[src/rtl/seq_div8_pkg.sv]
// Shared types and sizes for the sequential restoring divider.
//   div_state_t : controller states (IDLE waits for start, CALC runs the steps)
//   DIV_W       : default operand/result width
//   CNT_W       : width of the step counter for DIV_W steps
package seq_div_pkg;

    typedef enum logic {
        IDLE = 1'b0,
        CALC = 1'b1
    } div_state_t;

    localparam int unsigned DIV_W = 8;
    localparam int unsigned CNT_W = $clog2(DIV_W + 1);

endpackage

[src/rtl/seq_div8_if.sv]
// Handshake and result bundle of the divider.
//   start, dividend, divisor                     : request side (master drives)
//   quotient, remainder, busy, done, div_by_zero : result side (slave drives)
interface seq_div8_if
    import seq_div_pkg::*;
#(
    parameter int unsigned WIDTH = DIV_W
);

    logic             start;
    logic [WIDTH-1:0] dividend;
    logic [WIDTH-1:0] divisor;
    logic [WIDTH-1:0] quotient;
    logic [WIDTH-1:0] remainder;
    logic             busy;
    logic             done;
    logic             div_by_zero;

    modport master (
        output start, dividend, divisor,
        input  quotient, remainder, busy, done, div_by_zero
    );

    modport slave (
        input  start, dividend, divisor,
        output quotient, remainder, busy, done, div_by_zero
    );

endinterface

[src/rtl/seq_div8_div_step.sv]
// One restoring-division step (combinational).
//   r_i       : shifted partial remainder
//   divisor_i : divisor
//   rem_o     : next partial remainder (r_i - divisor_i if that fits, else r_i)
//   q_bit_o   : quotient bit produced by this step
module div_step #(
    parameter int unsigned WIDTH = 8
) (
    input  logic [WIDTH-1:0] r_i,
    input  logic [WIDTH-1:0] divisor_i,
    output logic [WIDTH-1:0] rem_o,
    output logic             q_bit_o
);

    logic [WIDTH:0] trial;

    // Subtract as add of the one's complement plus carry-in; the extra MSB is the borrow.
    assign trial   = {1'b0, r_i} + {1'b1, ~divisor_i} + (WIDTH + 1)'(1);
    assign q_bit_o = ~trial[WIDTH];
    assign rem_o   = q_bit_o ? trial[WIDTH-1:0] : r_i;

endmodule

[src/rtl/seq_div8.sv]
// Sequential unsigned restoring divider, one quotient bit per clock.
//   clk_sys : system clock, rising edge
//   rst_sys : asynchronous active-low reset
//   bus     : slave side of seq_div8_if (start/operands in, results/status out)
module seq_div8
    import seq_div_pkg::*;
#(
    parameter int unsigned WIDTH = DIV_W
) (
    input  logic         clk_sys,
    input  logic         rst_sys,
    seq_div8_if.slave    bus
);

    localparam int unsigned CW = $clog2(WIDTH + 1);

    div_state_t       state_q, state_d;
    logic [WIDTH-1:0] qsh_q, qsh_d;     // dividend shifting out, quotient shifting in
    logic [WIDTH-1:0] dvs_q, dvs_d;
    logic [WIDTH-1:0] rem_q, rem_d;
    logic [CW-1:0]    cnt_q, cnt_d;
    logic [WIDTH-1:0] quot_q, quot_d;
    logic [WIDTH-1:0] rmo_q, rmo_d;
    logic             busy_q, busy_d;
    logic             done_q, done_d;
    logic             dbz_q, dbz_d;

    logic [WIDTH-1:0] step_r;
    logic [WIDTH-1:0] step_rem;
    logic             step_qbit;

    // Partial remainder MSB is always zero before the last step, so dropping it is safe.
    assign step_r = {rem_q[WIDTH-2:0], qsh_q[WIDTH-1]};

    div_step #(.WIDTH(WIDTH)) u_step (
        .r_i       (step_r),
        .divisor_i (dvs_q),
        .rem_o     (step_rem),
        .q_bit_o   (step_qbit)
    );

    // State and datapath registers.
    always_ff @(posedge clk_sys or negedge rst_sys) begin
        if (!rst_sys) begin
            state_q <= IDLE;
            qsh_q   <= '0;
            dvs_q   <= '0;
            rem_q   <= '0;
            cnt_q   <= '0;
            quot_q  <= '0;
            rmo_q   <= '0;
            busy_q  <= 1'b0;
            done_q  <= 1'b0;
            dbz_q   <= 1'b0;
        end else begin
            state_q <= state_d;
            qsh_q   <= qsh_d;
            dvs_q   <= dvs_d;
            rem_q   <= rem_d;
            cnt_q   <= cnt_d;
            quot_q  <= quot_d;
            rmo_q   <= rmo_d;
            busy_q  <= busy_d;
            done_q  <= done_d;
            dbz_q   <= dbz_d;
        end
    end

    // Next-state and datapath control.
    always_comb begin
        state_d = state_q;
        qsh_d   = qsh_q;
        dvs_d   = dvs_q;
        rem_d   = rem_q;
        cnt_d   = cnt_q;
        quot_d  = quot_q;
        rmo_d   = rmo_q;
        busy_d  = busy_q;
        done_d  = 1'b0;
        dbz_d   = dbz_q;

        case (state_q)
            IDLE: begin
                if (bus.start) begin
                    if (bus.divisor == '0) begin
                        quot_d = '1;
                        rmo_d  = bus.dividend;
                        dbz_d  = 1'b1;
                        done_d = 1'b1;
                    end else begin
                        qsh_d   = bus.dividend;
                        dvs_d   = bus.divisor;
                        rem_d   = '0;
                        cnt_d   = '0;
                        busy_d  = 1'b1;
                        state_d = CALC;
                    end
                end
            end
            CALC: begin
                qsh_d = {qsh_q[WIDTH-2:0], step_qbit};
                rem_d = step_rem;
                cnt_d = cnt_q + CW'(1);
                if (cnt_q == CW'(WIDTH - 1)) begin
                    quot_d  = {qsh_q[WIDTH-2:0], step_qbit};
                    rmo_d   = step_rem;
                    dbz_d   = 1'b0;
                    done_d  = 1'b1;
                    busy_d  = 1'b0;
                    state_d = IDLE;
                end
            end
            default: state_d = IDLE;
        endcase
    end

    assign bus.quotient    = quot_q;
    assign bus.remainder   = rmo_q;
    assign bus.busy        = busy_q;
    assign bus.done        = done_q;
    assign bus.div_by_zero = dbz_q;

endmodule

[src/flat_wrapper.sv]
// flat-port wrapper written by rule: the top's interface ports become plain ports
module seq_div8_flat import seq_div_pkg::*;
#(
    parameter int unsigned WIDTH = DIV_W
)
  (clk_sys, rst_sys, bus_start, bus_dividend, bus_divisor, bus_quotient, bus_remainder, bus_busy, bus_done, bus_div_by_zero);
  seq_div8_if #(.WIDTH(WIDTH)) bus_i ();
  input  logic clk_sys;
  input  logic rst_sys;
  input wire logic [$bits(bus_i.start)-1:0] bus_start;
  input wire logic [$bits(bus_i.dividend)-1:0] bus_dividend;
  input wire logic [$bits(bus_i.divisor)-1:0] bus_divisor;
  output wire logic [$bits(bus_i.quotient)-1:0] bus_quotient;
  output wire logic [$bits(bus_i.remainder)-1:0] bus_remainder;
  output wire logic [$bits(bus_i.busy)-1:0] bus_busy;
  output wire logic [$bits(bus_i.done)-1:0] bus_done;
  output wire logic [$bits(bus_i.div_by_zero)-1:0] bus_div_by_zero;
  assign bus_i.start = bus_start;
  assign bus_i.dividend = bus_dividend;
  assign bus_i.divisor = bus_divisor;
  assign bus_quotient = bus_i.quotient;
  assign bus_remainder = bus_i.remainder;
  assign bus_busy = bus_i.busy;
  assign bus_done = bus_i.done;
  assign bus_div_by_zero = bus_i.div_by_zero;
  seq_div8 #(.WIDTH(WIDTH)) u_core (.clk_sys(clk_sys), .rst_sys(rst_sys), .bus(bus_i));
endmodule
[config.mk]
export PLATFORM = asap7
export DESIGN_NAME = seq_div8_flat
export DESIGN_NICKNAME = d
export VERILOG_FILES = /design/src/rtl/seq_div8_pkg.sv /design/src/rtl/seq_div8_if.sv /design/src/rtl/seq_div8_div_step.sv /design/src/rtl/seq_div8.sv /design/src/flat_wrapper.sv
export SDC_FILE = /design/constraint.sdc
export NUM_CORES = 1
export LEC_CHECK = 0
export BUFFER_PORTS_ARGS = -buffer_cell BUFx4_ASAP7_75t_R
export CAP_MARGIN = 30
export CORE_ASPECT_RATIO = 0.7
export CORE_MARGIN = 1.5
export CORE_UTILIZATION = 54
export CORNER = BC
export CTS_BUF_LIST = BUFx2_ASAP7_75t_R BUFx4_ASAP7_75t_R BUFx8_ASAP7_75t_R
export CTS_CLUSTER_DIAMETER = 25
export DETAILED_ROUTE_END_ITERATION = 7
export GPL_TIMING_DRIVEN = 1
export MAX_ROUTING_LAYER = M5
export PLACE_DENSITY = 0.83
export SLEW_MARGIN = 20
export SYNTH_ARGS = -nofsm -noshare
export SYNTH_HDL_FRONTEND = slang
export SYNTH_SLANG_ARGS = --single-unit
[constraint.sdc]
# times in ps, capacitances in fF
create_clock -name clk_sys -period 250 [get_ports clk_sys]
set_clock_uncertainty 20 [all_clocks]
set_input_delay 12.5 -clock clk_sys [delete_from_list [all_inputs] [get_ports clk_sys]]
set_output_delay 12.5 -clock clk_sys [all_outputs]
set_load 2 [all_outputs]
==> results.cfg, run 1 <==
[run_status]
status = finished with violations
violations = hold timing, setup timing

[detailed_routing]
vias = 3189
vias_per_cell = 6.83
drt_wl_total_um = 874
ant_nets = 0
drt-wirelength-per-cell_um = 1.87
drt_iter0_markers = 83
drc = 0
drtPass1Iterations = 4

[logic_synthesis]
async_flop_share = 1.00
ys_ff_latch = 47
yosys.area.top_type_share = 0.446
synth_cells = 262
yosysSeqAreaShare = 0.446
syn_area_um2 = 40.0
synth_top_area_cell = DFFASRHQNx1
syn_area_per_cell_um2 = 0.153
yosysWarnings = 1
synth_cell_types = 43
synthTopCellsByArea = DFFASRHQNx1 45%, INVx1 4.6%, OA21x2 3.8%
synth_top_flop_cell = DFFASRHQNx1

[timing]
report.final.hold_viol_count = 2
clock.fmax_mhz = 3790
worst_pin_slew_ps = 157
post-route-min-period_ps = 264
layout_setup_ws_ps = -13.9
fin_crit_sh = 1.06
drv_slew = 0
rsz0062_at_grt = true
setup_viol = 10
holdWs_ps = -2.49
relSlewSlack = 0.510

[die]
ios = 38
start_util = 0.555
rows = 26
die_h_um = 10.2
die_w_um = 13.3
die-area_um2 = 135
coreArea_um2 = 72.0

[global_routing]
grt_max_degree = 48
grt_pass1_wl_mm = 1.42
grt_pass1_vias = 2915
m2_usage = 0.193
gr-usage-m4 = 0.0221
grt.total_usage = 0.105
grt_util_m3 = 0.161
global_route.peak_usage_layer = M2
overflow = 0

[final_layout]
area_growth_pct = 31.6
design_area_um2 = 52.6
drive_gt1_frac = 0.463
final-instance-count-excl-fill = 467
antenna_cells = 0
nNetsFinal = 434

[cts]
numClockSinks = 47
insertion_delay_ps = 44
cts_tree = built
htree_levels = 2
cts_root_buf = BUFx2
cts_buffer_depth = 2
cts.clk_slew.worst_paths_ps = 37
cts_buffers = 5

[worst_setup_path]
path_max_fanout = 4
crit_path_start_kind = flop
cp.required_ps = 259
crit_path_end_kind = flop
criticalPathCategory = reg -> reg
arrival_ps = 273

[power_and_ir_drop]
peakVddDrop_v = 0.0128
power_density_nw_per_um2 = 42900
total_leakage_power_nw = 26.4

[place]
dp_hpwl_um = 623
gp_congestion = 0.624
port_buffers = 37
place_area_um2 = 47.3
dp_cells = 398
preCtsSetupSlack_ps = -13.0

[hold_path]
hold_path.class = in -> async

[job]
maxCapViolCount = 0
state kept, by name, indices dropped and copies added (netlist names):
register                count
u_core.cnt_q                4
u_core.dvs_q                8
u_core.bus.remainder        8
u_core.qsh_q                8
u_core.rem_q                7
u_core.bus.div_by_zero      1
u_core.state_q              1
u_core.bus.quotient         8
u_core.bus.busy             1
u_core.bus.done             1
worst max-delay path, stage by stage (launching register included):
cell,delay (ps)
DFFASRHQNx1,48
INVx1,11
AND2x2,19
FAx1,17
INVx1,11
MAJx2,21
AOI211x1,24
BUFx3,25
OA21x2,19
OR3x1,23
AOI22x1,11
metrics by stage:
step | power (mW) | hold slack [ps] | TNS [ps] | utilization
6_report | 2.25 | -2.49 | -46.5 | 0.730
5_1_grt | 2.33 | 0.122 | -82.8 | 0.730
4_1_cts | 2.23 | 0.278 | -39.3 | 0.727
3_5_place_dp | 2.00 | 10.9 | -57.6 | 0.656
3_3_place_gp | 1.98 | 10.9 | -6.70 | 0.656
2_1_floorplan | 1.75 | -24.4 | -76.0 | -
report_power, final:
part	leakage, nW	switching [mW]	internal [mW]
registers	5.57	0.109	0.504
clock network	0.429	0.104	0.0370
logic	20.4	0.714	0.786
final timing paths:
| kind | start | to | slack (ps) | cells after the start |
|---|---|---|---|---|
| hold / removal | rst_sys | u_core.bus.done | -2 | 3 |
| hold reg to reg | u_core.bus.remainder[6] | u_core.bus.remainder[6] | 18 | 1 |
| setup reg to reg | u_core.dvs_q[0] | u_core.bus.remainder[6] | -14 | 10 |
| setup / recovery | u_core.dvs_q[0] | u_core.bus.remainder[6] | -14 | 10 |
| min in group clk_sys | bus_divisor[1] | u_core.dvs_q[1] | 0.8 | 5 |
| max in group asynchronous | rst_sys | u_core.dvs_q[6] | 174 | 3 |
timing repair:
action	4_1_cts	5_1_grt
pin swaps	4	5
hold endpoints to repair	79	0
resized for setup	0	1
hold buffers	55	0
setup buffers	5	1
endpoints found under the setup margin	11	11
metal layers:
metal	vias to the layer above	wire length, um
M6	0	0
M3	262	424
M4	18	108
M5	0	15
M7	-	0
M2	1743	325
M1	1166	-
cell families (layout without fill, tap and decap cells):
group / count (synthesis) / after routing / synth area share
other: 1 / 47 / 0.00109
AND/OR/NAND/NOR: 58 / 58 / 0.140
adder cells (fa/ha/maj): 3 / 3 / 0.0117
XOR/XNOR: 10 / 10 / 0.0405
flip-flops: 47 / 47 / 0.446
AO/OA/AOI/OAI: 87 / 87 / 0.283
buffers and inverters: 56 / 163 / 0.0781
placed cells by master (no fill, tap or decap), types with 2 or more instances in the layout:
master | Yosys | layout
MAJx2 | 2 | 2
AO221x1 | 4 | 4
TIEHIx1 | 1 | 47
OA222x2 | 8 | 8
OR3x1 | 10 | 10
OR4x1 | 3 | 3
AND3x1 | 5 | 4
OA21x2 | 15 | 15
AOI22x1 | 6 | 6
BUFx2 | 6 | 60
BUFx4 | 0 | 37
AND2x2 | 15 | 15
AOI21x1 | 5 | 5
INVx4 | 0 | 2
OR2x2 | 2 | 2
AO21x1 | 17 | 17
OA22x2 | 4 | 4
INVx1 | 42 | 42
OAI21x1 | 9 | 9
INVx2 | 3 | 3
NOR3x1 | 2 | 2
BUFx3 | 3 | 17
NOR2x1 | 8 | 8
OA211x2 | 4 | 4
AO32x1 | 2 | 2
DFFASRHQNx1 | 47 | 47
AO31x2 | 2 | 2
NAND2x1 | 9 | 9
AOI211x1 | 2 | 2
AOI221x1 | 3 | 3
XNOR2x2 | 8 | 8
OA31x2 | 2 | 2
cells in the mapped netlist (2+ instances only):
| master | count |
|---|---|
| DFFASRHQNx1 | 47 |
| INVx1 | 42 |
| AO21x1 | 17 |
| AND2x2 | 15 |
| OA21x2 | 15 |
| OR3x1 | 10 |
| NAND2x1 | 9 |
| OAI21x1 | 9 |
| NOR2x1 | 8 |
| OA222x2 | 8 |
| XNOR2x2 | 8 |
| AOI22x1 | 6 |
| BUFx2 | 6 |
| AND3x1 | 5 |
| AOI21x1 | 5 |
| AO221x1 | 4 |
| OA211x2 | 4 |
| OA22x2 | 4 |
| AOI221x1 | 3 |
| BUFx3 | 3 |
| INVx2 | 3 |
| OR4x1 | 3 |
| AO31x2 | 2 |
| AO32x1 | 2 |
| AOI211x1 | 2 |
| MAJx2 | 2 |
| NOR3x1 | 2 |
| OA31x2 | 2 |
| OR2x2 | 2 |
area by class of cell:
class / instances / area, um^2
clock inverter: 3 / 0.277
tap: 52 / 1.52
timing repair buffer: 110 / 9.42
clock buffer: 5 / 0.365
tie: 47 / 2.06
fill: 343 / 19.4
sequential: 47 / 17.8
inverter: 45 / 2.01
multi-input combinational: 158 / 19.1
Note: power is estimated with default switching activity, not from simulation.
==> run 2, diff against run 1 <==
--- a/config.mk
+++ b/config.mk
@@ -15,7 +15,6 @@
 export CTS_CLUSTER_DIAMETER = 25
 export DETAILED_ROUTE_END_ITERATION = 7
 export GPL_TIMING_DRIVEN = 1
-export MAX_ROUTING_LAYER = M5
 export PLACE_DENSITY = 0.83
 export SLEW_MARGIN = 20
 export SYNTH_ARGS = -nofsm -noshare
==> results.cfg, run 2 (synthesized netlist as in run 1, its figures left out) <==
[run_status]
status = finished with violations
violations = setup timing

[global_routing]
grt_pass1_vias = 2999
grt.total_usage = 0.0844
overflow = 0
grt_max_degree = 48
grt_pass1_wl_mm = 1.47

[cts]
cts_resized = 0
cts_buffers = 5
cts.clk_slew.worst_paths_ps = 36
cts_root_buf = BUFx2
insertion_delay_ps = 45
numClockSinks = 47
cts_tree = built
cts_buffer_depth = 2
htree_levels = 2

[final_layout]
fill_cells = 354
drive_gt1_frac = 0.477
area_growth_pct = 34.5
layout_commonest_cell = BUFx2
fin_util = 0.746
design_area_um2 = 53.7
mostFrequentLayoutCells = 68 x BUFx2, 47 x DFFASRHQNx1, 47 x TIEHIx1
nNetsFinal = 447
antenna_cells = 0

[place]
place_area_um2 = 47.3
dp_hpwl_um = 639
preCtsSetupSlack_ps = -12.1
gp_congestion = 0.555
port_buffers = 37

[worst_setup_path]
crit_path_end_kind = flop
arrival_ps = 278
criticalPathCategory = reg -> reg
path_max_fanout = 4
cp.required_ps = 260
r2r_slack_ps = -18
crit_path_start_kind = flop

[die]
rows = 26
die_h_um = 10.2
coreArea_um2 = 72.0
die-area_um2 = 135
die_w_um = 13.3
start_util = 0.555
ios = 38

[job]
maxCapViolCount = 0

[power_and_ir_drop]
seq_power_share = 0.266
total_leakage_power_nw = 27.2
peakVddDrop_v = 0.0131
p_sw_frac = 0.412
power_density_nw_per_um2 = 43100
p_total_mw = 2.32
internal-power_mw = 1.36
p_clk_frac = 0.065
comb_power_share = 0.669
p_sw_uw = 953

[detailed_routing]
drt_iter0_markers = 66
drc = 0
drtPass1Iterations = 4
vias = 3240
drt_wl_total_um = 926
drt-wirelength-per-cell_um = 1.93
vias_per_cell = 6.75
ant_nets = 0

[timing]
fin_crit_sh = 1.07
drv_slew = 0
report.final.hold_viol_count = 0
layout_setup_ws_ps = -17.6
post-route-min-period_ps = 268
relSlewSlack = 0.507
clock.fmax_mhz = 3740
setup_viol = 15
worst_pin_slew_ps = 158
rsz0062_at_grt = true
holdWs_ps = 0.963

[hold_path]
hold_path.class = in -> reg
==> run 2: changes by cell type in the layout (fill, tap and decap cells not counted) <==
cell	previous run	this run
AND3x1	4	5
AND3x4	1	0
BUFx2	60	68
BUFx3	17	22
CKINVDCx6p67	0	1
INVx4	2	1
==> run 2: final timing paths <==
kind	to	from	cells after the start
worst min-delay path	u_core.dvs_q[6]	bus_divisor[6]	5
worst max-delay path	u_core.bus.remainder[6]	u_core.dvs_q[0]	10
min in group asynchronous	u_core.bus.quotient[4]	rst_sys	4
worst max register to register	u_core.bus.remainder[6]	u_core.dvs_q[0]	10
worst min register to register	u_core.bus.remainder[3]	u_core.bus.remainder[3]	1
max in group asynchronous	u_core.dvs_q[0]	rst_sys	4
==> run 2: final cells by class <==
class / count / area (um^2) / share of cell area
Multi-Input combinational cell: 158 / 19.0 / 0.353
Clock buffer: 5 / 0.365 / 0.00678
Inverter: 45 / 2.01 / 0.0374
Clock inverter: 3 / 0.539 / 0.0100
Sequential cell: 47 / 17.8 / 0.332
Timing Repair Buffer: 123 / 10.4 / 0.194
Tie cell: 47 / 2.06 / 0.0383
Tap cell: 52 / 1.52 / 0.0282
==> run 2: timing repair <==
item	CTS	global route
setup buffers	9	2
pin swaps	4	6
endpoints found under the hold margin	80	3
hold buffers	61	2
setup endpoints to repair	11	16
==> run 2: power by group through the flow <==
stage | clock network [mW] | logic (mW) | registers, mW
global route | 0.158 | 1.60 | 0.623
floorplan | 0 | 1.15 | 0.603
detailed placement | 0 | 1.38 | 0.622
finish | 0.151 | 1.55 | 0.615
CTS | 0.150 | 1.52 | 0.613
global placement | 0 | 1.36 | 0.619
==> run 2: metal layers <==
metal,track usage,wire length [um],vias to the layer above
M1,-,-,1192
M2,0.192,332,1758
M3,0.172,453,265
M4,0.0264,119,25
M5,0.0191,21,0
M6,0,0,0
M7,0,0,-
==> run 2: critical path, cell delays in order, from the launching register on <==
cell and delay [ps]:
DFFASRHQNx1 48, INVx1 11, AND2x2 19, FAx1 18, INVx1 12, MAJx2 22
AOI211x1 25, BUFx3 25, OA21x2 19, OR3x1 23, AOI22x1 11
==> run 2: metrics by stage <==
stage | cells | TNS, ps
4_1_cts | 476 | -49.3
6_report | 480 | -179
5_1_grt | 480 | -244
2_1_floorplan | 308 | -76.0
3_3_place_gp | 398 | -6.61
3_5_place_dp | 398 | -50.1
==> run 3, diff against run 2 <==
--- a/config.mk
+++ b/config.mk
@@ -15,8 +15,11 @@
 export CTS_CLUSTER_DIAMETER = 25
 export DETAILED_ROUTE_END_ITERATION = 7
 export GPL_TIMING_DRIVEN = 1
+export HOLD_SLACK_MARGIN = 2.0
 export PLACE_DENSITY = 0.83
 export SLEW_MARGIN = 20
 export SYNTH_ARGS = -nofsm -noshare
 export SYNTH_HDL_FRONTEND = slang
+export SYNTH_HIERARCHICAL = 1
+export SYNTH_MINIMUM_KEEP_SIZE = 0
 export SYNTH_SLANG_ARGS = --single-unit
==> results.cfg, run 3 <==
[run_status]
status = finished with violations
violations = setup timing

[cts]
cts_root_buf = BUFx2
cts.clk_slew.worst_paths_ps = 32
numClockSinks = 47
cts_buffer_depth = 2
htree_levels = 2
cts_tree = built
insertion_delay_ps = 42
cts_buffers = 5

[worst_setup_path]
r2r_slack_ps = -37
criticalPathCategory = reg -> reg
cp_common_cell = AO21x1
crit_path_end_kind = flop
critPathTopFamily = compound AO/OA/AOI/OAI gates
crit_path_start_kind = flop
r2r_end = u_core/bus.remainder[3]
arrival_ps = 295
r2r-start = u_core/qsh_q[7]
path_max_fanout = 8
cp_cell_sequence = INVx1 > INVx2 > AND2x4 > FAx1 > MAJx2 > MAJx2 > AO21x1 > OA21x2 > NAND2x1 > XNOR2x1 > AO21x1 > AO21x1
critPathLaunch = u_core/qsh_q[7]
cp_num_buf_inv = 2
cp_slowest_cell = DFFASRHQNx1
cp.required_ps = 258
r2r_cells = 12
cp_slowest_stage_delay_ps = 43

[logic_synthesis]
synth_comb_area_leader = compound AO/OA/AOI/OAI gates
ys_ff_latch = 47
synth_cells = 271
synth_xor_area_frac = 0.0677
synthAdderAreaFrac = 0.0318
syn_area_per_cell_um2 = 0.146
synth_cell_types = 35
synth_top_flop_cell = DFFASRHQNx1
async_flop_share = 1.00
synth_top_area_cell = DFFASRHQNx1
yosys.area.top_type_share = 0.452
yosysWarnings = 34
synth_commonest_cells = 61 x INVx1, 47 x DFFASRHQNx1, 30 x AND2x2
syn_area_um2 = 39.4
synthTopCellsByArea = DFFASRHQNx1 45%, INVx1 6.8%, AND2x2 6.7%
yosysSeqAreaShare = 0.452
synth_compound_area_frac = 0.208
yosysMostFrequentCell = INVx1
yosys.area_share.simple = 0.141

[power_and_ir_drop]
p_clk_frac = 0.064
power_density_nw_per_um2 = 43500
p_sw_uw = 893
p_sw_frac = 0.386
comb_power_share = 0.688
p_total_mw = 2.31
peakVddDrop_v = 0.0151
total_leakage_power_nw = 28.9
internal-power_mw = 1.42
seq_power_share = 0.247

[final_layout]
nNetsFinal = 453
final-instance-count-excl-fill = 486
ff_latch_area_um2 = 17.8
mostFrequentLayoutCells = 62 x BUFx2, 59 x INVx1, 47 x DFFASRHQNx1, 47 x TIEHIx1, 37 x BUFx4
fin_util = 0.746
antenna_cells = 0
multi_input_area_um2 = 17.8
layout_commonest_cell = BUFx2
fill_cells = 334
area_growth_pct = 34.8
drive_gt1_frac = 0.475

[hold_path]
whs_path_depth = 5
min_from = bus_dividend[3]
hold_path.class = in -> reg
holdPathEnd = u_core/bus.remainder[3]

[detailed_routing]
vias = 2970
ant_nets = 0
drt-wirelength-per-cell_um = 1.62
drc = 0
drt_iter0_markers = 82
drtPass1Iterations = 4
vias_per_cell = 6.11
drt_wl_total_um = 785

[timing]
relSlewSlack = 0.473
drv_slew = 0
layout_setup_ws_ps = -36.6
fin_crit_sh = 1.15
post-route-min-period_ps = 287
rsz0062_at_grt = true
setup_viol = 17
finalSetupTns_ps = -512
clock.fmax_mhz = 3490
report.final.hold_viol_count = 0
worst_pin_slew_ps = 169

[place]
dp_hpwl_um = 586
gp_congestion = 0.515
preCtsSetupSlack_ps = -33.7
port_buffers = 37
dp_cells = 418

[die]
ios = 38
die_h_um = 10.2
coreArea_um2 = 71.3
die-area_um2 = 134
die_w_um = 13.2
rows = 26
start_util = 0.553

[job]
maxCapViolCount = 0

[global_routing]
grt_pass1_wl_mm = 1.33
grt_pass1_vias = 2843
overflow = 0
grt.total_usage = 0.0754
grt_max_degree = 48
## run 3: cell types whose count changed in the layout (fill, tap and decap cells not counted), sizes merged, moves of 5 or more
cell | previous run | this run
OAI22 | 0 | 7
INV | 47 | 65
OA21 | 15 | 2
AND2 | 15 | 36
AO21 | 18 | 28
MAJ | 2 | 8
OR3 | 10 | 3
AND3 | 5 | 0
## run 3: stage by stage
step                      hold WS [ps]  area (um^2)
after detailed placement          9.55         47.9
after floorplan                  -24.4         41.5
after global placement            10.3         47.9
after global routing              2.13         53.1
after CTS                         3.10         52.9
final                             3.94         53.1
## run 3: cell families after synthesis
logic type	Yosys count
buffers and inverters	73
AO/OA/AOI/OAI	66
adder cells (fa/ha/maj)	9
XOR/XNOR	16
other	1
AND/OR/NAND/NOR	59
flip-flops	47
## run 3: layer usage
layer  wire length (um)  vias to the layer above  global-route usage
M6                    0                        0                   0
M2                  303                     1624               0.173
M7                    0                        -                   0
M3                  392                      195               0.157
M1                    -                     1133                   -
M4                   76                       18              0.0199
M5                   12                        0              0.0139
## run 3: area by class of cell
cell class,instances,area share
multi-input combinational,150,0.335
inverter,63,0.0532
clock buffer,6,0.0102
sequential,47,0.335
tie,47,0.0387
clock inverter,2,0.00357
tap,52,0.0285
timing repair buffer,119,0.195
## run 3: worst max path at each step
stage	end	slack, ps	cells after the start
final	u_core/bus.remainder[3]	-37	12
after floorplan	u_core/bus.remainder[3]	-31	13
after CTS	u_core/bus.remainder[4]	-36	12
after detailed placement	u_core/bus.remainder[1]	-34	13
after global routing	u_core/bus.remainder[1]	-46	13
after global placement	u_core/bus.remainder[1]	-28	13
## run 3: power groups by stage
stage	clock network (mW)	registers, mW	logic, mW
3_3_place_gp	0	0.577	1.47
2_1_floorplan	0	0.573	1.21
4_1_cts	0.150	0.572	1.57
6_report	0.148	0.572	1.59
5_1_grt	0.157	0.580	1.66
3_5_place_dp	0	0.580	1.49
## run 3: worst register-to-register path: cells and delay by family (launching register included)
kind	cells	stage delay (ps)
compound gates	4	77
fa+ha+maj	3	63
flops	1	43
buf+inv	2	18
simple gates	2	33
xor+xnor	1	19
## run 3: timing repair
action / in CTS / in global routing
gates resized for setup: 2 / 1
endpoints found under the hold margin: 76 / 2
endpoints found under the setup margin: 17 / 17
hold buffers: 56 / 1
setup buffers: 1 / 2
pin swaps: 4 / 5
